[src/rtl/dw_pkg.sv]
// Shared types and default sizes for the depthwise result drain path.
// Latency: n/a (declarations only).
// Backpressure: n/a.
package dw_pkg;

   // Frame sequencing states of the drain controller.
   typedef enum logic [1:0] {
      IDLE    = 2'd0,
      COLLECT = 2'd1,
      DRAIN   = 2'd2
   } dw_state_e;

   // Default array geometry: one result word per kcell, kcells per column.
   localparam int DW_OUT_DATA_WIDTH = 32;
   localparam int DW_NUM_KCELLS     = 3;

   // One captured column: all kcell words side by side, kcell 0 in the MS slice.
   localparam int DW_ENTRY_WIDTH = DW_NUM_KCELLS * DW_OUT_DATA_WIDTH;

endpackage

[src/rtl/dw_result_fifo.sv]
// Column buffer: synchronous FIFO whose head entry sits in a registered output.
// Latency: a write into an empty FIFO is visible at rd_data on the next cycle.
// Backpressure: writes are refused when full unless a read frees a slot in the same cycle.
module dw_result_fifo
   import dw_pkg::*;
#(
   parameter int WIDTH = DW_ENTRY_WIDTH,
   parameter int DEPTH = 8
) (
   input  logic                       clk,
   input  logic                       reset,
   input  logic                       wr_en,
   input  logic [WIDTH-1:0]           wr_data,
   input  logic                       rd_en,
   output logic [WIDTH-1:0]           rd_data,
   output logic                       empty,
   output logic                       full,
   output logic [$clog2(DEPTH):0]     count
);

   localparam int AW = $clog2(DEPTH);
   localparam logic [AW-1:0] PTR_ONE = AW'(1);
   localparam logic [AW:0]   CNT_ONE = (AW + 1)'(1);
   localparam logic [AW:0]   CNT_MAX = (AW + 1)'(DEPTH);

   logic [WIDTH-1:0] mem [DEPTH];
   logic [AW-1:0]    wr_ptr;
   logic [AW-1:0]    rd_ptr;
   logic             do_rd;
   logic             do_wr;

   // rd_data always mirrors the oldest entry, so a read retires it and
   // exposes the next one in the same edge.
   assign empty = (count == '0);
   assign full  = (count == CNT_MAX);
   assign do_rd = rd_en & ~empty;
   assign do_wr = wr_en & (~full | do_rd);

   // Storage array; left unreset so it can map onto plain register/RAM cells.
   always_ff @(posedge clk) begin
      if (do_wr) begin
         mem[wr_ptr] <= wr_data;
      end
   end

   // Pointers, occupancy and the registered head entry.
   always_ff @(posedge clk) begin
      if (reset) begin
         wr_ptr  <= '0;
         rd_ptr  <= '0;
         count   <= '0;
         rd_data <= '0;
      end else begin
         if (do_wr) begin
            wr_ptr <= wr_ptr + PTR_ONE;
         end
         if (do_rd) begin
            rd_ptr <= rd_ptr + PTR_ONE;
         end
         case ({do_wr, do_rd})
            2'b10:   count <= count + CNT_ONE;
            2'b01:   count <= count - CNT_ONE;
            default: count <= count;
         endcase
         // Next head: the entry behind the current one, or the incoming
         // write when it becomes the only entry.
         if (do_rd) begin
            if (count == CNT_ONE) begin
               if (do_wr) begin
                  rd_data <= wr_data;
               end
            end else begin
               rd_data <= mem[rd_ptr + PTR_ONE];
            end
         end else if (empty && do_wr) begin
            rd_data <= wr_data;
         end
      end
   end

endmodule

[src/rtl/dw_result_drain.sv]
// Captures depthwise-array result columns and serialises them into one word per handshake.
// Latency: act_valid at t -> capture at t+PIPE_LAT -> first out_valid at t+PIPE_LAT+1.
// Backpressure: out_ready stalls the serialiser; FIFO absorbs columns, overflowing ones are dropped.
// Optional build macro DW_DRAIN_RELU_EN: clamp negative output words to zero.
module dw_result_drain
   import dw_pkg::*;
#(
   parameter int OUT_DATA_WIDTH = DW_OUT_DATA_WIDTH,
   parameter int NUM_KCELLS     = DW_NUM_KCELLS,
   parameter int PIPE_LAT       = 4,
   parameter int FIFO_DEPTH     = 8,
   parameter int CNT_WIDTH      = 16
) (
   input  logic                                 clk,
   input  logic                                 reset,
   input  logic                                 start,
   input  logic [CNT_WIDTH-1:0]                 num_cols,
   input  logic                                 act_valid,
   input  logic [NUM_KCELLS*OUT_DATA_WIDTH-1:0] result,
   output logic [OUT_DATA_WIDTH-1:0]            out_data,
   output logic                                 out_valid,
   input  logic                                 out_ready,
   output logic                                 out_last,
   output logic                                 busy,
   output logic                                 done,
   output logic                                 overflow
);

   localparam int ENTRY_W = NUM_KCELLS * OUT_DATA_WIDTH;
   localparam int IDX_W   = (NUM_KCELLS > 1) ? $clog2(NUM_KCELLS) : 1;
   localparam int FCNT_W  = $clog2(FIFO_DEPTH) + 1;
   localparam logic [IDX_W-1:0]     LAST_IDX = IDX_W'(NUM_KCELLS - 1);
   localparam logic [IDX_W-1:0]     IDX_ONE  = IDX_W'(1);
   localparam logic [CNT_WIDTH-1:0] COL_ONE  = CNT_WIDTH'(1);
   localparam logic [FCNT_W-1:0]    FCNT_ONE = FCNT_W'(1);

   dw_state_e              state;
   dw_state_e              state_nxt;
   logic                   finish;
   logic [PIPE_LAT-1:0]    vld_pipe;
   logic                   res_valid;
   logic [CNT_WIDTH-1:0]   num_cols_q;
   logic [CNT_WIDTH-1:0]   col_cnt;
   logic                   last_stored;
   logic                   ovf_q;
   logic                   done_q;
   logic                   capture;
   logic                   cap_last_col;
   logic                   drop;
   logic                   fifo_empty;
   logic                   fifo_full;
   logic [FCNT_W-1:0]      fifo_count;
   logic [ENTRY_W-1:0]     head;
   logic [IDX_W-1:0]       idx;
   logic                   word_last;
   logic                   hs;
   logic                   pop;
   logic [OUT_DATA_WIDTH-1:0] word;

   // Result column is valid PIPE_LAT cycles after its activation strobe.
   assign res_valid = vld_pipe[PIPE_LAT-1];

   // Columns are only taken while collecting; a full FIFO drops the column
   // unless the serialiser retires the head entry in the same cycle.
   assign capture      = (state == COLLECT) & res_valid;
   assign cap_last_col = capture & (col_cnt == num_cols_q - COL_ONE);
   assign drop         = capture & fifo_full & ~pop;

   // The FIFO head register is the serialiser's current entry; idx walks
   // its words, and the entry is retired when its last word is accepted.
   assign out_valid = ~fifo_empty;
   assign word_last = (idx == LAST_IDX);
   assign hs        = out_valid & out_ready;
   assign pop       = hs & word_last;

   // The frame's final column, when kept, is always the newest entry, so it
   // is the last word of the sole remaining entry once collection is over.
   assign out_last = out_valid & word_last & (fifo_count == FCNT_ONE)
                   & (state == DRAIN) & last_stored;

   assign busy     = (state != IDLE);
   assign done     = done_q;
   assign overflow = ovf_q;

   dw_result_fifo #(
      .WIDTH (ENTRY_W),
      .DEPTH (FIFO_DEPTH)
   ) u_fifo (
      .clk     (clk),
      .reset   (reset),
      .wr_en   (capture),
      .wr_data (result),
      .rd_en   (pop),
      .rd_data (head),
      .empty   (fifo_empty),
      .full    (fifo_full),
      .count   (fifo_count)
   );

   // Pick the current word from the head entry, kcell 0 (MS slice) first.
   always_comb begin
      word = '0;
      for (int k = 0; k < NUM_KCELLS; k++) begin
         if (idx == IDX_W'(k)) begin
            word = head[(NUM_KCELLS-1-k)*OUT_DATA_WIDTH +: OUT_DATA_WIDTH];
         end
      end
   end

`ifdef DW_DRAIN_RELU_EN
   assign out_data = (out_valid & ~word[OUT_DATA_WIDTH-1]) ? word : '0;
`else
   assign out_data = out_valid ? word : '0;
`endif

   // Next-state and frame-completion decode.
   always_comb begin
      state_nxt = state;
      finish    = 1'b0;
      case (state)
         IDLE: begin
            if (start) begin
               if (num_cols == '0) begin
                  finish = 1'b1;
               end else begin
                  state_nxt = COLLECT;
               end
            end
         end
         COLLECT: begin
            if (cap_last_col) begin
               state_nxt = DRAIN;
            end
         end
         DRAIN: begin
            // A dropped final column never produces out_last, so finish on empty.
            if ((hs & out_last) | (fifo_empty & ~last_stored)) begin
               state_nxt = IDLE;
               finish    = 1'b1;
            end
         end
         default: state_nxt = IDLE;
      endcase
   end

   // State register and registered done pulse.
   always_ff @(posedge clk) begin
      if (reset) begin
         state  <= IDLE;
         done_q <= 1'b0;
      end else begin
         state  <= state_nxt;
         done_q <= finish;
      end
   end

   // Activation-valid delay line, running in every state.
   always_ff @(posedge clk) begin
      if (reset) begin
         vld_pipe <= '0;
      end else begin
         vld_pipe[0] <= act_valid;
         for (int i = 1; i < PIPE_LAT; i++) begin
            vld_pipe[i] <= vld_pipe[i-1];
         end
      end
   end

   // Per-frame bookkeeping: column count, final-column tracking, sticky overflow.
   always_ff @(posedge clk) begin
      if (reset) begin
         num_cols_q  <= '0;
         col_cnt     <= '0;
         last_stored <= 1'b0;
         ovf_q       <= 1'b0;
      end else if ((state == IDLE) && start) begin
         num_cols_q  <= num_cols;
         col_cnt     <= '0;
         last_stored <= 1'b0;
         ovf_q       <= 1'b0;
      end else if (capture) begin
         col_cnt <= col_cnt + COL_ONE;
         if (drop) begin
            ovf_q <= 1'b1;
         end
         if (cap_last_col && !drop) begin
            last_stored <= 1'b1;
         end
      end
   end

   // Word index within the head entry; advances only on handshake.
   always_ff @(posedge clk) begin
      if (reset) begin
         idx <= '0;
      end else if (hs) begin
         idx <= word_last ? '0 : idx + IDX_ONE;
      end
   end

endmodule

[config.mk]
export PLATFORM = ihp-sg13g2
export DESIGN_NAME = dw_result_drain
export DESIGN_NICKNAME = d
export VERILOG_FILES = /design/src/rtl/dw_pkg.sv /design/src/rtl/dw_result_fifo.sv /design/src/rtl/dw_result_drain.sv
export SDC_FILE = /design/constraint.sdc
export NUM_CORES = 1
export LEC_CHECK = 0
export BUFFER_PORTS_ARGS = -buffer_cell sg13g2_buf_1
export CAP_MARGIN = 10
export CORE_ASPECT_RATIO = 1.25
export CORE_MARGIN = 17
export CORE_UTILIZATION = 45
export CTS_CLUSTER_SIZE = 5
export DETAILED_ROUTE_END_ITERATION = 6
export SETUP_SLACK_MARGIN = 0.05
export SYNTH_ARGS = -nofsm -noshare
export SYNTH_HDL_FRONTEND = slang
export SYNTH_SLANG_ARGS = --single-unit
[constraint.sdc]
create_clock -name clk -period 2.4 [get_ports clk]
set_input_delay 0.72 -clock clk [delete_from_list [all_inputs] [get_ports clk]]
set_output_delay 0.72 -clock clk [all_outputs]
set_load 0.01 [all_outputs]
==> metrics.md, run 1 <==
| Metric | Value |
|---|---|
| Post-Synthesis Mean Instance Area | around 26 um^2 |
| Area fraction of the dominant cell type after synthesis | 56.2% |
| Via Count | 26300 |
| Least-Margin Pin Slew | 0.408 ns |
| Finish-stage setup viols | 0 |
| Maxcap violations | 0 |
| Vias in the first global route | between 20000 and 30000 |
| Routed vias/inst | 5.81 |
| Largest stage delay, worst path | 0.23 ns |
| Tap cells | 0 |
| Die width | 411 um |
| Area grow syn2layout | 24.2% |
| I/O Pins | 154 |
| Detailed Route Iter0 Violations | 930 |
| Ratio of cells with drive above 1 in the final layout | 9.29% |
| DRT Wirelength | 153 mm |
| Chip Height | 505 um |
| Logic pwr share | 1.8% |
| IO buf count | 153 |
| Final Critical Period | 2.23 ns |
| Yosys Warn Count | 1 |
| Rel. slew slack | 83.7% |
| Failing checks | max-fanout violations |
| Detail Placement HPWL | approximately 120 mm |
| Clock Root Buffer | buf_16 |
| Synth Cell Area | between 0.07 and 0.08 mm^2 |
| Remaining DRCs | 0 |
| Nets | 4643 |
| VDD IR max | 10.6 mV |
| First-pass GRT wire length | ~230 mm |
| Sequential power share | between 50% and 60% |
| Flops & latches, synth | 917 |
| CTS tree | done |
| Post-synthesis sequential area ratio | 56.2% |
| Row cnt | 124 |
| Hold Crit Class | reg -> reg |
| Net Sw Frac | 15.0% |
| Switching power | 6.36 mW |
| Critical path's slowest cell | dfrbpq_2 |
| Clock share of power | 48.1% |
| Largest area contributor in the netlist | dfrbpq_1 |
| CTS sink count | roughly 920 |
| CP cell instances | buf_8 > buf_4 > mux2_1 > a22oi_1 > nor2_1 > buf_2 |
| Max Clock Skew | 0.0116 ns |
| Required @ worst endpoint | between 1.5 and 2 ns |
| Startpoint Class | flip-flop |
| Status | finished, violations left |
| Die area | slightly above 0.2 mm^2 |
| Final worst-path cycle share | 92.7% |
| Peak Freq | approximately 450 MHz |
| Final hold violation count | 0 |
| Hold Buf Count CTS | 0 |
| Gpl congestion | 0.497 |
| Area contributors post-synth | dfrbpq_1 (56%), mux2_1 (23%), mux4_1 (9.2%) |
| CTS max path bufs | 4 |
| Critical Path AT | 1.51 ns |
| Power per Cell Area | between 400 and 500 mW/mm^2 |
| Synthesized instance count | 3096 |
| CP Max Fanout | 7 |
| Synth cell types | 37 |
| Initial antenna violation count | 1 |
| Initial Util | 45.3% |
| Internal | between 30 and 40 mW |
| Largest net degree at the start of global routing | 17 |
| Gr usage total | 9.43% |
| H-Tree Depth | 5 |
| Critical Path End Type | primary output |
| Post-route ant nets | 0 |
| Max-fanout violation count | 1 |
| Lkg Pwr | around 5600 nW |
| Total chip power | approximately 42 mW |
| Clock Latency Late Sink | around 0.42 ns |
| RSZ-0062 raised after global routing | no |
| Total core area | roughly 0.18 mm^2 |
| Setup WS pre-CTS | between 0.1 and 0.15 ns |
| Final setup margin | 0.175 ns |
| CTS Buf Count | between 200 and 250 |
| Ant diodes | 0 |
| Clock transition at path regs | approximately 0.020 ns |
| First-pass DRT Iterations | 5 |
| Grt total ovfl | 0 |
| WL/cell | 33.8 um |
| Crit path kind | reg -> out |
| Setup TNS | 0 ns |
| Final slew viol count | 0 |
[power groups by stage]
stage	logic, mW	clock network (mW)	registers [mW]
2_1_floorplan	0.564	0	21.3
3_3_place_gp	0.755	0	21.3
3_5_place_dp	0.757	0	21.3
4_1_cts	0.763	20.4	21.2
5_1_grt	0.876	21.1	21.2
6_report	0.777	20.3	21.2
[critical path, delay by kind of cell (launching register included)]
kind / cells / cell delay (ns)
AO/OA/AOI/OAI: 1 / 0.22
buffers and inverters: 3 / 0.33
flip-flops: 1 / 0.23
multiplexers: 1 / 0.20
AND/OR/NAND/NOR: 1 / 0.11
[layer usage]
layer	GRT usage (%)	routed length, um	up-vias
Metal1	-	-	14100
Metal2	22.4	81400	12100
Metal3	15.9	70500	205
Metal4	0.0380	1230	0
Metal5	0	0	-
[state kept, by name (all words and copies together), names as in the netlist]
name,count
col_cnt,16
u_fifo.mem,768
overflow,1
done,1
u_fifo.count,4
state,2
idx,2
last_stored,1
num_cols_q,16
vld_pipe,4
u_fifo.rd_data,96
u_fifo.rd_ptr,3
u_fifo.wr_ptr,3
[synth_stat cells (all sizes together)]
| cell | instances |
|---|---|
| a21o | 2 |
| a21oi | 119 |
| a221oi | 2 |
| a22oi | 34 |
| and2 | 7 |
| and3 | 4 |
| and4 | 3 |
| buf | 351 |
| dfrbpq | 917 |
| inv | 13 |
| mux2 | 1002 |
| mux4 | 192 |
| nand2 | 246 |
| nand2b | 5 |
| nand3 | 18 |
| nand3b | 10 |
| nand4 | 12 |
| nor2 | 70 |
| nor2b | 14 |
| nor3 | 17 |
| nor4 | 8 |
| o21ai | 7 |
| or3 | 2 |
| or4 | 1 |
| tiehi | 1 |
| xnor2 | 21 |
| xor2 | 18 |
[path summary, 6_finish.rpt]
kind | start | to | slack, ns | cells after the start
max | idx[0] | out_data[31] | 0.17 | 6
min | vld_pipe[0] | vld_pipe[1] | 0.26 | 1
max reg2reg | u_fifo.rd_ptr[1] | u_fifo.rd_data[23] | 0.40 | 9
min reg2reg | vld_pipe[0] | vld_pipe[1] | 0.26 | 1
[stage by stage]
stage	hold WS (ns)	instances	cell area, um^2	util [%]
2_1_floorplan	0.246	4012	86600	-
4_1_cts	0.257	4531	99300	56.3
5_1_grt	0.265	4533	99300	56.3
6_report	0.255	4533	99300	56.3
3_3_place_gp	0.250	4287	88200	50.0
3_5_place_dp	0.251	4287	88200	50.0
[area by class of cell]
class | instances | area [um^2]
tie cells | 917 | 6660
fillers | 8694 | 77100
inverters | 13 | 76.2
flip-flops and latches | 917 | 44900
clock buffers | 242 | 11000
multi-input cells | 1814 | 31100
repair buffers | 630 | 5610
[layout by cell type (no fill, tap or decap), drive strengths merged, types with 5 or more instances in the layout]
cell,synthesis,layout
a21oi,119,119
a22oi,34,34
and2,7,7
buf,351,872
dfrbpq,917,917
inv,13,13
mux2,1002,1002
mux4,192,192
nand2,246,246
nand2b,5,5
nand3,18,18
nand3b,10,10
nand4,12,12
nor2,70,70
nor2b,14,14
nor3,17,17
nor4,8,8
o21ai,7,7
tiehi,1,917
xnor2,21,21
xor2,18,18
[kinds of logic (layout without fill, tap and decap cells)]
group / after synthesis / count (layout) / share of synthesized area [%]
multiplexers: 1194 / 1194 / 31.9
flip-flops: 917 / 917 / 56.2
AND/OR/NAND/NOR: 417 / 417 / 4.29
buffers and inverters: 364 / 885 / 4.96
AO/OA/AOI/OAI: 164 / 164 / 1.96
XOR/XNOR: 39 / 39 / 0.708
other: 1 / 917 / 0.00908
[what timing repair did]
action	in CTS	in global routing
gates resized for setup	22	15
pin swaps	2	4
setup buffers	2	2
endpoints found under the setup margin	32	32
(Power assumes the default switching activity.)
==> run 2, diff against run 1 <==
--- a/config.mk
+++ b/config.mk
@@ -5,6 +5,7 @@
 export SDC_FILE = /design/constraint.sdc
 export NUM_CORES = 1
 export LEC_CHECK = 0
+export ABC_CLOCK_PERIOD_IN_PS = 2000
 export BUFFER_PORTS_ARGS = -buffer_cell sg13g2_buf_1
 export CAP_MARGIN = 10
 export CORE_ASPECT_RATIO = 1.25
@@ -12,6 +13,7 @@
 export CORE_UTILIZATION = 45
 export CTS_CLUSTER_SIZE = 5
 export DETAILED_ROUTE_END_ITERATION = 6
+export PLACE_DENSITY = 0.66
 export SETUP_SLACK_MARGIN = 0.05
 export SYNTH_ARGS = -nofsm -noshare
 export SYNTH_HDL_FRONTEND = slang
==> constraint.sdc (replaced) <==
create_clock -name clk -period 2 [get_ports clk]
set_input_delay 0.6 -clock clk [delete_from_list [all_inputs] [get_ports clk]]
set_output_delay 0.6 -clock clk [all_outputs]
set_load 0.01 [all_outputs]
==> metrics.md, run 2 (synthesis gave the netlist of run 1 again) <==
| Metric | Value |
|---|---|
| Gpl congestion | 0.507 (+2.2%) |
| Critical path's slowest cell | a22oi_1 |
| R2r setup slk | 0.18 ns (-0.22 ns) |
| Max-fanout violation count | 1 (unchanged) |
| Ratio of cells with drive above 1 in the final layout | 12.3% (+3.0 points) |
| Final setup margin | -0.0138 ns (-0.188 ns) |
| Lkg Pwr | 5530 nW (-0.68%) |
| Final slew viol count | 0 (unchanged) |
| Rel. slew slack | 85.1% (+1.4 points) |
| Clock transition at path regs | 0.02 ns (about the same) |
| Final Critical Period | 2.01 ns |
| Ant diodes | 0 (unchanged) |
| Remaining DRCs | 0 (unchanged) |
| Clock Root Buffer | buf_16 |
| Largest net degree at the start of global routing | 17 (unchanged) |
| I/O Pins | 154 (unchanged) |
| First-pass DRT Iterations | 5 (unchanged) |
| Die width | 411 um (unchanged) |
| Setup WS pre-CTS | -0.190 ns (-0.296 ns) |
| Area grow syn2layout | 26.2% |
| Startpoint Class | flip-flop |
| Gr usage total | 9.41% (-0.025 points) |
| R2R depth | 12 (+3) |
| CP Max Fanout | 7 (unchanged) |
| Max Clock Skew | 0.0135 ns (+0.00195 ns) |
| Top delay family on crit path | buffers and inverters |
| RR Startpoint | idx[0] |
| Nets | 4673 (+0.65%) |
| Clock Latency Late Sink | 0.42 ns (about the same) |
| Crit path kind | reg -> out |
| Worst Min Path Start | vld_pipe[1] |
| GR Util Metal2 | 22.8% (+0.45 points) |
| Final hold violation count | 0 (unchanged) |
| Detail Placement HPWL | 115 mm (about the same) |
| Chip Height | 505 um (unchanged) |
| Largest register FFs | 768 (unchanged) |
| CTS tree | done |
| Largest stage delay, worst path | 0.25 ns (+0.02 ns) |
| Biggest register | u_fifo.mem |
| Metal4 Track Usage GR | 0.0140% (-0.024 points) |
| VDD IR max | 47.5 mV (+350%) |
| Critical Path AT | 1.41 ns (-0.10 ns) |
| Critical Path End Type | primary output |
| Least-Margin Pin Slew | 0.372 ns (-0.0356 ns) |
| Grt total ovfl | 0 (unchanged) |
| Total core area | 0.176 mm^2 (unchanged) |
| Row cnt | 124 (unchanged) |
| Busiest grt layer | Metal2 |
| Reg-to-reg endpoint | u_fifo.mem[5][30] |
| Final worst-path cycle share | 101% |
| CP most frequent cell | buf_2 |
| Initial Util | 45.3% (unchanged) |
| Grt Metal3 use | 15.5% (-0.46 points) |
| Final Cell Area | 0.101 mm^2 (+1.6%) |
| CP startpoint | idx[0] |
| Peak Freq | ~500 MHz |
| CTS sink count | 917 (unchanged) |
| Finish-stage setup viols | 5 (+5) |
| Most common cell after layout, fill and taps aside | mux2_1 |
| DRT Wirelength | 153 mm (-0.34%) |
| WL/cell | 33.5 um (-1.0%) |
| CTS max path bufs | 4 (unchanged) |
| Maxcap violations | 0 (unchanged) |
| Detailed Route Iter0 Violations | 1080 (+16%) |
| Cells on Worst Hold Path | 1 (unchanged) |
| Required @ worst endpoint | 1.40 ns (-0.28 ns) |
| Vias in the first global route | 29000 (-1.2%) |
| CTS Buf Count | 233 (unchanged) |
| Initial antenna violation count | 0 (-1) |
| Critical path buffers and inverters | 4 (+1) |
| Tap cells | 0 (unchanged) |
| Die area | 0.208 mm^2 (unchanged) |
| Hold Crit Class | reg -> reg |
| Post-route ant nets | 0 (unchanged) |
| Via Count | 26400 (+0.24%) |
| Hold Buf Count CTS | 0 (unchanged) |
| Hold EP | vld_pipe[2] |
| Top flop regs | u_fifo.mem x768, u_fifo.rd_data x96 |
| Routed vias/inst | 5.79 (-0.42%) |
| RSZ-0062 raised after global routing | yes |
| Most frequent cells in the layout | mux2_1 (999), tiehi (917), dfrbpq_1 (912) |
| Failing checks | max-fanout violations, negative setup slack |
| IO buf count | 153 (unchanged) |
| CP cell instances | buf_1 > nor2b_2 > buf_8 > buf_2 > a22oi_1 > nor2_1 > buf_2 |
| Power per Cell Area | 503 mW/mm^2 (+18%) |
| H-Tree Depth | 5 (unchanged) |
| First-pass GRT wire length | 226 mm (-0.24%) |
| Placed Area | 0.0895 mm^2 (+1.4%) |
| Status | finished, violations left |
-- run 2: changes by cell type in the layout (fill, tap and decap cells not counted), moves of 10 or more --
cell    before  now
buf_8       42   85
buf_1      486  386
buf_4       33   50
buf_16     241  251
buf_2       70  130
-- run 2: how the worst max path moves through the flow --
| stage | endpoint | cells after the start |
|---|---|---|
| finish | out_data[13] | 7 |
| global route | out_data[5] | 7 |
| CTS | out_data[16] | 6 |
| detailed placement | u_fifo.mem[4][11] | 9 |
| global placement | u_fifo.mem[4][52] | 9 |
| floorplan | u_fifo.mem[0][55] | 12 |
-- run 2: final cells by class --
type | count | area (um^2)
multi-input cells | 1814 | 31100
repair buffers | 660 | 7140
tie cells | 917 | 6660
flip-flops and latches | 917 | 44900
fillers | 8557 | 75500
inverters | 13 | 76.2
clock buffers | 242 | 11000
-- run 2: per-stage QoR --
| step | cells | setup TNS [ns] | hold slack [ns] | utilization [%] | total power, mW |
|---|---|---|---|---|---|
| 3_5_place_dp | 4306 | -14.57 | 0.254 | 50.7 | 26.5 |
| 4_1_cts | 4554 | -0.944 | 0.261 | 57.1 | 50.9 |
| 2_1_floorplan | 4012 | 0 | 0.246 | - | 26.2 |
| 6_report | 4563 | -0.0405 | 0.259 | 57.2 | 50.7 |
| 5_1_grt | 4563 | -3.16 | 0.250 | 57.2 | 51.8 |
| 3_3_place_gp | 4305 | -19.64 | 0.251 | 50.7 | 26.5 |
-- run 2: per-layer routing --
metal / up-vias / routed length [um]
Metal5: - / 180
Metal4: 7 / 1950
Metal3: 253 / 68300
Metal2: 12000 / 82200
Metal1: 14100 / -
-- run 2: power breakdown --
group          internal [mW]  switching, mW
combinational          0.330          0.609
clock                   17.5           6.88
sequential              25.3          0.122
-- run 2: repair_timing --
item,4_1_cts,5_1_grt
cloned,0,0
pin swaps,26,24
setup endpoints to repair,32,105
setup buffers,6,9
resized for setup,74,16
-- run 2: worst reg2reg max path, stage by stage, from the launching register on --
cell      delay (ns)
dfrbpq_2        0.20
buf_1           0.10
buf_1           0.10
nand3b_1        0.13
nand3_1         0.13
nand2_1         0.12
nor2_2          0.10
nand3_1         0.18
buf_8           0.15
buf_8           0.09
buf_4           0.09
buf_2           0.16
mux2_1          0.17
